[src/rtl/multicycle_controller.sv]
// multicycle_controller
//   Control FSM for the multicycle MIPS datapath. Sequences fetch, decode,
//   execute, memory and writeback for R-type, LW, SW, BEQ, BNE, ADDI, ORI
//   and J, stalling memory states on the memready handshake.
//
// Ports:
//   clk       in   rising-edge clock
//   reset     in   asynchronous active-high reset, forces FETCH
//   op[5:0]   in   opcode from the instruction register
//   memready  in   memory completes the current access this cycle
//   pcwrite, branch, bne, irwrite, iord, memwrite, regwrite, regdst,
//   memtoreg, alusrca        out  datapath selects / write enables
//   alusrcb[1:0], pcsrc[1:0], aluop[1:0]   out  datapath mux selects
//   illegal   out  one-cycle pulse in DECODE on an unrecognised opcode
module multicycle_controller (
  input  logic       clk,
  input  logic       reset,
  input  logic [5:0] op,
  input  logic       memready,
  output logic       pcwrite,
  output logic       branch,
  output logic       bne,
  output logic       irwrite,
  output logic       iord,
  output logic       memwrite,
  output logic       regwrite,
  output logic       regdst,
  output logic       memtoreg,
  output logic       alusrca,
  output logic [1:0] alusrcb,
  output logic [1:0] pcsrc,
  output logic [1:0] aluop,
  output logic       illegal
);

  localparam logic [5:0] OP_RTYPE = 6'b000000;
  localparam logic [5:0] OP_LW    = 6'b100011;
  localparam logic [5:0] OP_SW    = 6'b101011;
  localparam logic [5:0] OP_BEQ   = 6'b000100;
  localparam logic [5:0] OP_BNE   = 6'b000101;
  localparam logic [5:0] OP_ADDI  = 6'b001000;
  localparam logic [5:0] OP_ORI   = 6'b001101;
  localparam logic [5:0] OP_J     = 6'b000010;

  typedef enum logic [3:0] {
    S_FETCH   = 4'd0,
    S_DECODE  = 4'd1,
    S_MEMADR  = 4'd2,
    S_MEMRD   = 4'd3,
    S_MEMWB   = 4'd4,
    S_MEMWR   = 4'd5,
    S_RTYPEEX = 4'd6,
    S_ALUWB   = 4'd7,
    S_BEQEX   = 4'd8,
    S_BNEEX   = 4'd9,
    S_ADDIEX  = 4'd10,
    S_ORIEX   = 4'd11,
    S_IMMWB   = 4'd12,
    S_JEX     = 4'd13
  } state_t;

  state_t r_state;
  state_t w_next;
  logic   w_pcwrite;
  logic   w_irwrite;
  logic   w_memwrite;
  logic   w_regwrite;

  always_ff @(posedge clk or posedge reset) begin
    if (reset) r_state <= S_FETCH;
    else       r_state <= w_next;
  end

  // Outputs are decoded from state (Moore) so that an asynchronous reset
  // takes effect on them immediately; FETCH alone also looks at memready.
  always_comb begin
    w_next     = S_FETCH;
    w_pcwrite  = 1'b0;
    branch     = 1'b0;
    bne        = 1'b0;
    w_irwrite  = 1'b0;
    iord       = 1'b0;
    w_memwrite = 1'b0;
    w_regwrite = 1'b0;
    regdst     = 1'b0;
    memtoreg   = 1'b0;
    alusrca    = 1'b0;
    alusrcb    = 2'b00;
    pcsrc      = 2'b00;
    aluop      = 2'b00;
    illegal    = 1'b0;
    case (r_state)
      S_FETCH: begin
        alusrcb   = 2'b01;
        w_irwrite = memready;
        w_pcwrite = memready;
        w_next    = memready ? S_DECODE : S_FETCH;
      end
      S_DECODE: begin
        alusrcb = 2'b11;
        case (op)
          OP_RTYPE:     w_next = S_RTYPEEX;
          OP_LW, OP_SW: w_next = S_MEMADR;
          OP_BEQ:       w_next = S_BEQEX;
          OP_BNE:       w_next = S_BNEEX;
          OP_ADDI:      w_next = S_ADDIEX;
          OP_ORI:       w_next = S_ORIEX;
          OP_J:         w_next = S_JEX;
          default: begin
            w_next  = S_FETCH;
            illegal = 1'b1;
          end
        endcase
      end
      S_MEMADR: begin
        alusrca = 1'b1;
        alusrcb = 2'b10;
        w_next  = (op == OP_SW) ? S_MEMWR : S_MEMRD;
      end
      S_MEMRD: begin
        iord   = 1'b1;
        w_next = memready ? S_MEMWB : S_MEMRD;
      end
      S_MEMWB: begin
        memtoreg   = 1'b1;
        w_regwrite = 1'b1;
        w_next     = S_FETCH;
      end
      S_MEMWR: begin
        iord       = 1'b1;
        w_memwrite = 1'b1;
        w_next     = memready ? S_FETCH : S_MEMWR;
      end
      S_RTYPEEX: begin
        alusrca = 1'b1;
        aluop   = 2'b10;
        w_next  = S_ALUWB;
      end
      S_ALUWB: begin
        regdst     = 1'b1;
        w_regwrite = 1'b1;
        w_next     = S_FETCH;
      end
      S_BEQEX: begin
        alusrca = 1'b1;
        aluop   = 2'b01;
        pcsrc   = 2'b01;
        branch  = 1'b1;
        w_next  = S_FETCH;
      end
      S_BNEEX: begin
        alusrca = 1'b1;
        aluop   = 2'b01;
        pcsrc   = 2'b01;
        bne     = 1'b1;
        w_next  = S_FETCH;
      end
      S_ADDIEX: begin
        alusrca = 1'b1;
        alusrcb = 2'b10;
        aluop   = 2'b00;
        w_next  = S_IMMWB;
      end
      S_ORIEX: begin
        alusrca = 1'b1;
        alusrcb = 2'b10;
        aluop   = 2'b11;
        w_next  = S_IMMWB;
      end
      S_IMMWB: begin
        w_regwrite = 1'b1;
        w_next     = S_FETCH;
      end
      S_JEX: begin
        pcsrc     = 2'b10;
        w_pcwrite = 1'b1;
        w_next    = S_FETCH;
      end
      default: w_next = S_FETCH;
    endcase
  end

  // Write strobes are gated by reset so nothing is written while it is held.
  assign pcwrite  = w_pcwrite  & ~reset;
  assign irwrite  = w_irwrite  & ~reset;
  assign memwrite = w_memwrite & ~reset;
  assign regwrite = w_regwrite & ~reset;

endmodule
[config.mk]
export PLATFORM = asap7
export DESIGN_NAME = multicycle_controller
export DESIGN_NICKNAME = d
export VERILOG_FILES = /design/src/rtl/multicycle_controller.sv
export SDC_FILE = /design/constraint.sdc
export NUM_CORES = 1
export LEC_CHECK = 0
export BUFFER_PORTS_ARGS = -buffer_cell BUFx2_ASAP7_75t_R
export CELL_PAD_IN_SITES_DETAIL_PLACEMENT = 0
export CELL_PAD_IN_SITES_GLOBAL_PLACEMENT = 1
export CORE_ASPECT_RATIO = 0.7
export CORE_UTILIZATION = 35
export CORNER = WC
export CTS_BUF_LIST = BUFx8_ASAP7_75t_R
export DETAILED_ROUTE_END_ITERATION = 7
export PLACE_DENSITY_LB_ADDON = 0.15
export SYNTH_ARGS = -nofsm -noshare
export SYNTH_HDL_FRONTEND = slang
export SYNTH_SLANG_ARGS = --single-unit
[constraint.sdc]
# times in ps, capacitances in fF
create_clock -name clk -period 638 [get_ports clk]
set_input_delay 127.6 -clock clk [delete_from_list [all_inputs] [get_ports clk]]
set_output_delay 127.6 -clock clk [all_outputs]
set_load 2 [all_outputs]
==> results.yml, run 1 <==
run_status:
  run_status: "finished, final reports clean"
min_path:
  worstHoldPathType: "in2async"
sta:
  min_period_ps: 545
  worstMarginPinSlew_ps: 165
  worst_slew_margin_rel: 0.485
  post-route-period-util: 0.855
  slew_viol_final: 0
  finalSetupViolations: 0
  max_freq_mhz: 1830
  grt_setup_unrepaired: "no"
  finalHoldViolCount: 0
  worst_case_setup_margin_in_the_final_layout_ps: 92.7
  finClkSkew_ps: 0.654
  whs_ps: 90.9
  final_sum_of_negative_setup_slack_ps: 0
floorplan:
  row_count: 15
  die_x_um: 8.28
  floorplan.initialDensity: 0.384
  die-height_um: 6.39
  placeable_core_region_um2: 25.2
  boundaryPins: 26
  design.die.area_um2: 52.9
cells_and_area:
  register_with_the_highest_flop_count: "r_state"
  layout.cells.most_common: "BUFx2_ASAP7_75t_R"
  post-route-cell-area_um2: 12.5
  final_cell_mix: "BUFx2_ASAP7_75t_R (27), AND3x1_ASAP7_75t_R (15), AND2x2_ASAP7_75t_R (11)"
  final_cell_count_without_fillers: 148
  flow.area_growth_from_synthesis_pct: 29.2
  ant_cells: 0
  max_ffs_per_register: 4
  largest_registers_ranked_by_flip_flop_count: "r_state (4)"
  total_nets_final: 129
  drive_gt1_frac: 0.500
  final_util: 0.496
detailed_routing:
  wire_length_on_m2_um: 87
  wl_m4_um: 27
  route.detailed.drc: 0
  ant_nets: 0
  m3WireLength_um: 88
  firstDrtPassIters: 2
  wirelength_um: 218
  via_total_after_detailed_routing: 925
  routedWlPerCell_um: 1.47
  post_drt_via_cell_ratio: 6.25
  initial_drc_count: 11
cts:
  numCtsBuffers: 3
  cts.sink_count: 4
  cts_max_path_buffers: 2
  worstSkewPairLatency_ps: 57
  cts_htree_levels: 1
  tritoncts: "done"
  clkSlewWorstSetupHoldPaths_ps: 13
  ctsHoldBuffers: 0
  post-cts-setup-buffers: 0
  cts_resized: 0
  cts.root.buffer_cell: "BUFx8_ASAP7_75t_R"
global_route:
  grt_max_degree: 16
  grt.total_usage: 0.0509
  grt_first_pass_wirelength_um: 341
  gr-total-overflow: 0
  vias_in_the_first_global_route: 845
yosys:
  simple_gate_portion_of_the_synthesized_area: 0.455
  syn_inst: 93
  synth_area_per_cell_um2: 0.104
  synth.yosys.seq_area_share: 0.157
  synth_comb_area_leader: "simple AND/OR/NAND/NOR gates"
  ys_ff_latch: 4
  ys.warnings.count: 1
  synth_adder_area_share: 0
  synthXorXnorAreaFrac: 0.0332
  post_synthesis_cell_area_um2: 9.65
  synth_compound_gate_area_share: 0.221
  number_of_distinct_library_cell_variants_in_the_gate_level_netlist_after_synthesis: 27
worst_setup_path:
  critPathLaunch: "r_state[2]"
  cp.arrival_ps: 418
  critical_path_class: "reg2out"
  timing.critical_path.to_type: "output port"
  worstPathMaxFanout: 15
  r2r_start: "r_state[2]"
  worst-endpoint-required_ps: 510
  crit_path_start_kind: "register"
placement:
  routabilityCongestion: 0.494
  place.port_buffers: 25
  dpl.cell_count: 145
  dpl_cell_area_um2: 11.9
  dpl_worst_slack_ps: 157
  hpwl_um: 172
power_and_ir_drop:
  p_per_area_mw_per_mm2: 6260
  design_power_total_mw: 0.0780
  p_leak_nw: 169
  ir_drop_uv: 1610
run:
  timing.max_cap.violations: 0
## critical path: stages, from the launching register on
cell,delay [ps]
DFFASRHQNx1_ASAP7_75t_R,150
INVx1_ASAP7_75t_R,65
AND2x2_ASAP7_75t_R,53
AO21x1_ASAP7_75t_R,31
AND2x2_ASAP7_75t_R,30
BUFx2_ASAP7_75t_R,32
## synth_stat cells (all sizes together)
cell | count | area (um^2)
BUF | 8 | 0.685
AO221 | 1 | 0.146
AO21 | 6 | 0.525
OAI21 | 1 | 0.117
AOI21 | 1 | 0.117
NOR3 | 1 | 0.160
NOR2 | 5 | 0.496
OA211 | 6 | 0.700
DFFASRHQN | 4 | 1.52
AND2 | 12 | 1.11
TIEHI | 1 | 0.0437
INV | 12 | 0.569
OA21 | 4 | 0.408
OR2 | 1 | 0.0875
AND4 | 3 | 0.306
NAND3 | 1 | 0.160
OR3 | 3 | 0.262
AO32 | 1 | 0.117
AND3 | 15 | 1.31
NAND2 | 1 | 0.0875
XOR2 | 2 | 0.321
OR4 | 4 | 0.408
## cells by family (layout without fill, tap and decap cells)
kind of cell    Yosys count  after routing
simple gates             46             46
buf+inv                  20             42
other cells               1              4
compound gates           20             20
xor+xnor                  2              2
flops                     4              4
## metal layers
metal  track usage  share of wire  vias to the layer above
M1               -              -                      368
M2           0.121           0.40                      474
M3          0.0742           0.40                       66
M4          0.0365           0.12                       17
M5          0.0233          0.064                        0
M6               0              0                        0
M7               0              0                        -
## report_power, final
group | switching, mW | total, mW | internal, mW
clock | 0.00258 | 0.0150 | 0.0124
combinational | 0.0250 | 0.0505 | 0.0253
sequential | 0.00483 | 0.0125 | 0.00771
total | 0.0324 | 0.0780 | 0.0454
## path summary, 6_finish.rpt
path / to / cells after the start / slack (ps)
setup / recovery: aluop[1] / 5 / 93
hold / removal: r_state[1] / 2 / 91
setup reg to reg: r_state[2] / 4 / 266
hold reg to reg: r_state[3] / 2 / 174
max in group asynchronous: r_state[2] / 2 / 526
min in group clk: r_state[3] / 3 / 137
## cell type report
class	instances	area, um^2
tie	4	0.175
sequential	4	1.52
tap	30	0.875
timing repair buffer	27	1.97
inverter	12	0.569
clock buffer	3	0.525
fill	149	12.7
multi-input combinational	68	6.84
No activity file was read; power rests on OpenSTA's default activity.
==> run 2: changes to the inputs <==
Settings changed: BUFFER_PORTS_ARGS -buffer_cell BUFx2_ASAP7_75t_R to -buffer_cell BUFx3_ASAP7_75t_R.
==> results.yml, run 2 (synthesis gave the netlist of run 1 again) <==
cells_and_area:
  drive_gt1_frac: 0.500
  final_cell_mix: "BUFx3_ASAP7_75t_R (25), AND3x1_ASAP7_75t_R (15), AND2x2_ASAP7_75t_R (11)"
  largest_registers_ranked_by_flip_flop_count: "r_state (4)"
  flow.area_growth_from_synthesis_pct: 32.9
  total_nets_final: 129
  register_with_the_highest_flop_count: "r_state"
  layout.cells.most_common: "BUFx3_ASAP7_75t_R"
  ant_cells: 0
  max_ffs_per_register: 4
sta:
  slew_viol_final: 0
  worstMarginPinSlew_ps: 167
  finalSetupViolations: 0
  worst_slew_margin_rel: 0.478
  min_period_ps: 544
  finClkSkew_ps: 0.634
  final_sum_of_negative_setup_slack_ps: 0
  post-route-period-util: 0.852
  max_freq_mhz: 1840
  grt_setup_unrepaired: "no"
  finalHoldViolCount: 0
  whs_ps: 88.3
placement:
  place.port_buffers: 25
  routabilityCongestion: 0.490
  hpwl_um: 171
global_route:
  grt_first_pass_wirelength_um: 345
  grt_max_degree: 16
  vias_in_the_first_global_route: 848
  grt.total_usage: 0.0503
  gr-total-overflow: 0
worst_setup_path:
  critPathCapture: "aluop[1]"
  critPathLaunch: "r_state[2]"
  r2r_start: "r_state[2]"
  worst-endpoint-required_ps: 510
  regToRegEndpoint: "r_state[1]"
  critical_path_class: "reg2out"
  worstPathMaxFanout: 15
  critical_path.most_common_cell: "AND2x2_ASAP7_75t_R"
  critical-path-max-stage-delay_ps: 151
  timing.critical_path.to_type: "output port"
  timing.reg2reg.worst_path_depth: 4
  cp_cell_sequence: "INVx1 -> AND2x2 -> AO21x1 -> AND2x2 -> BUFx3"
  crit_path_start_kind: "register"
  cp_slowest_cell: "DFFASRHQNx1_ASAP7_75t_R"
  reg2reg_setup_slack_ps: 265
  cp.arrival_ps: 416
detailed_routing:
  routedWlPerCell_um: 1.45
  ant_nets: 0
  wirelength_um: 214
  post_drt_via_cell_ratio: 6.24
  initial_drc_count: 25
  firstDrtPassIters: 2
  via_total_after_detailed_routing: 923
  route.detailed.drc: 0
power_and_ir_drop:
  p_per_area_mw_per_mm2: 6270
  p_leak_nw: 189
  design_power_total_mw: 0.0805
  ir_drop_uv: 1360
floorplan:
  die_x_um: 8.28
  floorplan.initialDensity: 0.384
  placeable_core_region_um2: 25.2
  die-height_um: 6.39
  design.die.area_um2: 52.9
  boundaryPins: 26
  row_count: 15
cts:
  cts_max_path_buffers: 2
  clkSlewWorstSetupHoldPaths_ps: 13
  post-cts-setup-buffers: 0
  cts.root.buffer_cell: "BUFx8_ASAP7_75t_R"
  cts.sink_count: 4
  tritoncts: "done"
  worstSkewPairLatency_ps: 57
  cts_resized: 0
  numCtsBuffers: 3
  cts_htree_levels: 1
  ctsHoldBuffers: 0
min_path:
  worstHoldPathType: "in2async"
run:
  timing.max_cap.violations: 0
run_status:
  run_status: "finished, final reports clean"
## run 2: cell types whose count changed in the layout (fill, tap and decap cells not counted)
| cell | previous run | this run |
|---|---|---|
| BUFx2_ASAP7_75t_R | 27 | 2 |
| BUFx3_ASAP7_75t_R | 0 | 25 |
## run 2: critical path: cells and delay by family, from the launching register on
| family | cells | cell delay [ps] |
|---|---|---|
| flip-flops | 1 | 151 |
| buffers and inverters | 2 | 94 |
| AO/OA/AOI/OAI | 1 | 31 |
| AND/OR/NAND/NOR | 2 | 82 |
## run 2: where the power goes
group / switching, mW / leakage [nW] / internal, mW / total [mW]
sequential: 0.00471 / 8.02 / 0.00771 / 0.0124
combinational: 0.0250 / 171 / 0.0279 / 0.0531
clock: 0.00255 / 9.90 / 0.0124 / 0.0149
total: 0.0323 / 189 / 0.0480 / 0.0805
## run 2: final cells by class
| cell class | instances | area (um^2) |
|---|---|---|
| inverters | 12 | 0.569 |
| fillers | 142 | 12.3 |
| repair buffers | 27 | 2.33 |
| multi-input cells | 68 | 6.84 |
| flip-flops and latches | 4 | 1.52 |
| tie cells | 4 | 0.175 |
| clock buffers | 3 | 0.525 |
| well taps | 30 | 0.875 |
## run 2: worst min-delay path by stage
stage | slack (ps) | endpoint | startpoint
after floorplan | 120 | r_state[0] | reset
after global placement | 151 | r_state[1] | reset
after detailed placement | 151 | r_state[1] | reset
after CTS | 89 | r_state[1] | reset
after global routing | 90 | r_state[1] | reset
final | 88 | r_state[1] | reset
## run 2: layer usage
metal | track usage | routed length (um)
M2 | 0.117 | 86
M3 | 0.0754 | 86
M4 | 0.0349 | 27
M5 | 0.0249 | 14
M6 | 0 | 0
M7 | 0 | 0
## run 2: through the flow
step,worst slack (ps),area [um^2],utilization,instances
4_1_cts,97.8,12.8,0.510,148
5_1_grt,85.0,12.8,0.510,148
2_1_floorplan,234,9.78,-,96
3_3_place_gp,162,12.3,0.489,145
3_5_place_dp,161,12.3,0.489,145
6_report,94.4,12.8,0.510,148
==> run 3: changes to the inputs <==
Settings changed: CORE_UTILIZATION 35 to 41.
==> results.yml, run 3 (synthesis gave the netlist of run 1 again) <==
cells_and_area:
  post-route-cell-area_um2: 12.7
  largest_registers_ranked_by_flip_flop_count: "r_state (4)"
  drive_gt1_frac: 0.496
  final.fill_count: 127
  max_ffs_per_register: 4
  total_nets_final: 128
  register_with_the_highest_flop_count: "r_state"
  flow.area_growth_from_synthesis_pct: 31.6
  ant_cells: 0
  layout.cells.most_common: "BUFx3_ASAP7_75t_R"
  final_util: 0.587
  final_cell_mix: "BUFx3_ASAP7_75t_R (25), AND3x1_ASAP7_75t_R (15), AND2x2_ASAP7_75t_R (11)"
floorplan:
  row_count: 14
  die_x_um: 7.80
  design.die.area_um2: 47.3
  die-height_um: 6.06
  boundaryPins: 26
  floorplan.initialDensity: 0.446
  placeable_core_region_um2: 21.6
global_route:
  gr-total-overflow: 0
  grt_first_pass_wirelength_um: 343
  vias_in_the_first_global_route: 797
  grt.total_usage: 0.0568
  grt_max_degree: 16
detailed_routing:
  wire_length_on_m2_um: 88
  routedWlPerCell_um: 1.47
  route.detailed.drc: 0
  firstDrtPassIters: 4
  m3WireLength_um: 88
  via_total_after_detailed_routing: 903
  initial_drc_count: 19
  ant_nets: 0
  wl_m4_um: 23
  post_drt_via_cell_ratio: 6.23
  wirelength_um: 213
placement:
  routabilityCongestion: 0.486
  place.port_buffers: 25
  hpwl_um: 171
  dpl_cell_area_um2: 12.2
power_and_ir_drop:
  ir_drop_uv: 3270
  p_per_area_mw_per_mm2: 6290
  p_leak_nw: 188
cts:
  cts.sink_count: 4
  cts_htree_levels: 1
  ctsHoldBuffers: 0
  worstSkewPairLatency_ps: 57
  cts.root.buffer_cell: "BUFx8_ASAP7_75t_R"
  numCtsBuffers: 3
  cts_resized: 0
  tritoncts: "done"
  cts_max_path_buffers: 2
  post-cts-setup-buffers: 0
  clkSlewWorstSetupHoldPaths_ps: 13
sta:
  grt_setup_unrepaired: "no"
  final_sum_of_negative_setup_slack_ps: 0
  post-route-period-util: 0.852
  finalHoldViolCount: 0
  min_period_ps: 544
  max_freq_mhz: 1840
  worstMarginPinSlew_ps: 166
  finalSetupViolations: 0
  slew_viol_final: 0
  worst_slew_margin_rel: 0.481
  finClkSkew_ps: 0.645
worst_setup_path:
  critical_path_buf_inv_count: 2
  critPathLaunch: "r_state[2]"
  worst-endpoint-required_ps: 510
  timing.critical_path.max_delay_family: "flip-flops"
  critical_path.most_common_cell: "AND2x2_ASAP7_75t_R"
  crit_path_start_kind: "register"
  worstPathMaxFanout: 15
  cp_cell_sequence: "INVx1 -> AND2x2 -> AO21x1 -> AND2x2 -> BUFx3"
  critical_path_class: "reg2out"
  r2r_start: "r_state[0]"
  critical-path-max-stage-delay_ps: 150
  cp_slowest_cell: "DFFASRHQNx1_ASAP7_75t_R"
  cp.arrival_ps: 416
  timing.critical_path.to_type: "output port"
run:
  timing.max_cap.violations: 0
run_status:
  run_status: "finished, final reports clean"
min_path:
  worstHoldPathType: "in2async"
run 3: stage by stage:
step | hold WS (ps) | cells | total power [mW] | setup slack [ps]
after floorplan | 120 | 96 | 0.0538 | 234
after global placement | 149 | 142 | 0.0651 | 159
after detailed placement | 149 | 142 | 0.0649 | 157
after CTS | 88.0 | 145 | 0.0801 | 95.7
after global routing | 89.0 | 145 | 0.0828 | 82.7
final | 87.8 | 145 | 0.0799 | 94.1
run 3: cell type report:
type / count / area (um^2) / area share
well taps: 28 / 0.816 / 0.0643
multi-input cells: 68 / 6.84 / 0.538
clock buffers: 3 / 0.525 / 0.0413
repair buffers: 26 / 2.26 / 0.178
tie cells: 4 / 0.175 / 0.0138
flip-flops and latches: 4 / 1.52 / 0.119
inverters: 12 / 0.569 / 0.0448
run 3: routing by layer:
layer  global-route usage  vias to the layer above  share of wire
M7                      0                        -              0
M6                      0                        0              0
M5                 0.0338                        0          0.061
M4                 0.0261                       22           0.11
M3                 0.0841                       61           0.41
M2                  0.138                      454           0.41
M1                      -                      366              -
run 3: worst paths after layout:
| kind | to | slack, ps | depth (start not counted) |
|---|---|---|---|
| setup / recovery | aluop[1] | 94 | 5 |
| hold / removal | r_state[2] | 88 | 2 |
| setup reg to reg | r_state[2] | 252 | 4 |
| hold reg to reg | r_state[3] | 176 | 2 |
| max in group asynchronous | r_state[1] | 531 | 2 |
| min in group clk | r_state[3] | 133 | 3 |
run 3: power breakdown:
| part | switching (mW) | total [mW] | internal (mW) | leakage [nW] |
|---|---|---|---|---|
| Clock | 0.00249 | 0.0149 | 0.0124 | 9.90 |
| Sequential | 0.00680 | 0.0145 | 0.00771 | 8.02 |
| Combinational | 0.0229 | 0.0505 | 0.0274 | 171 |
| Total | 0.0322 | 0.0799 | 0.0475 | 188 |
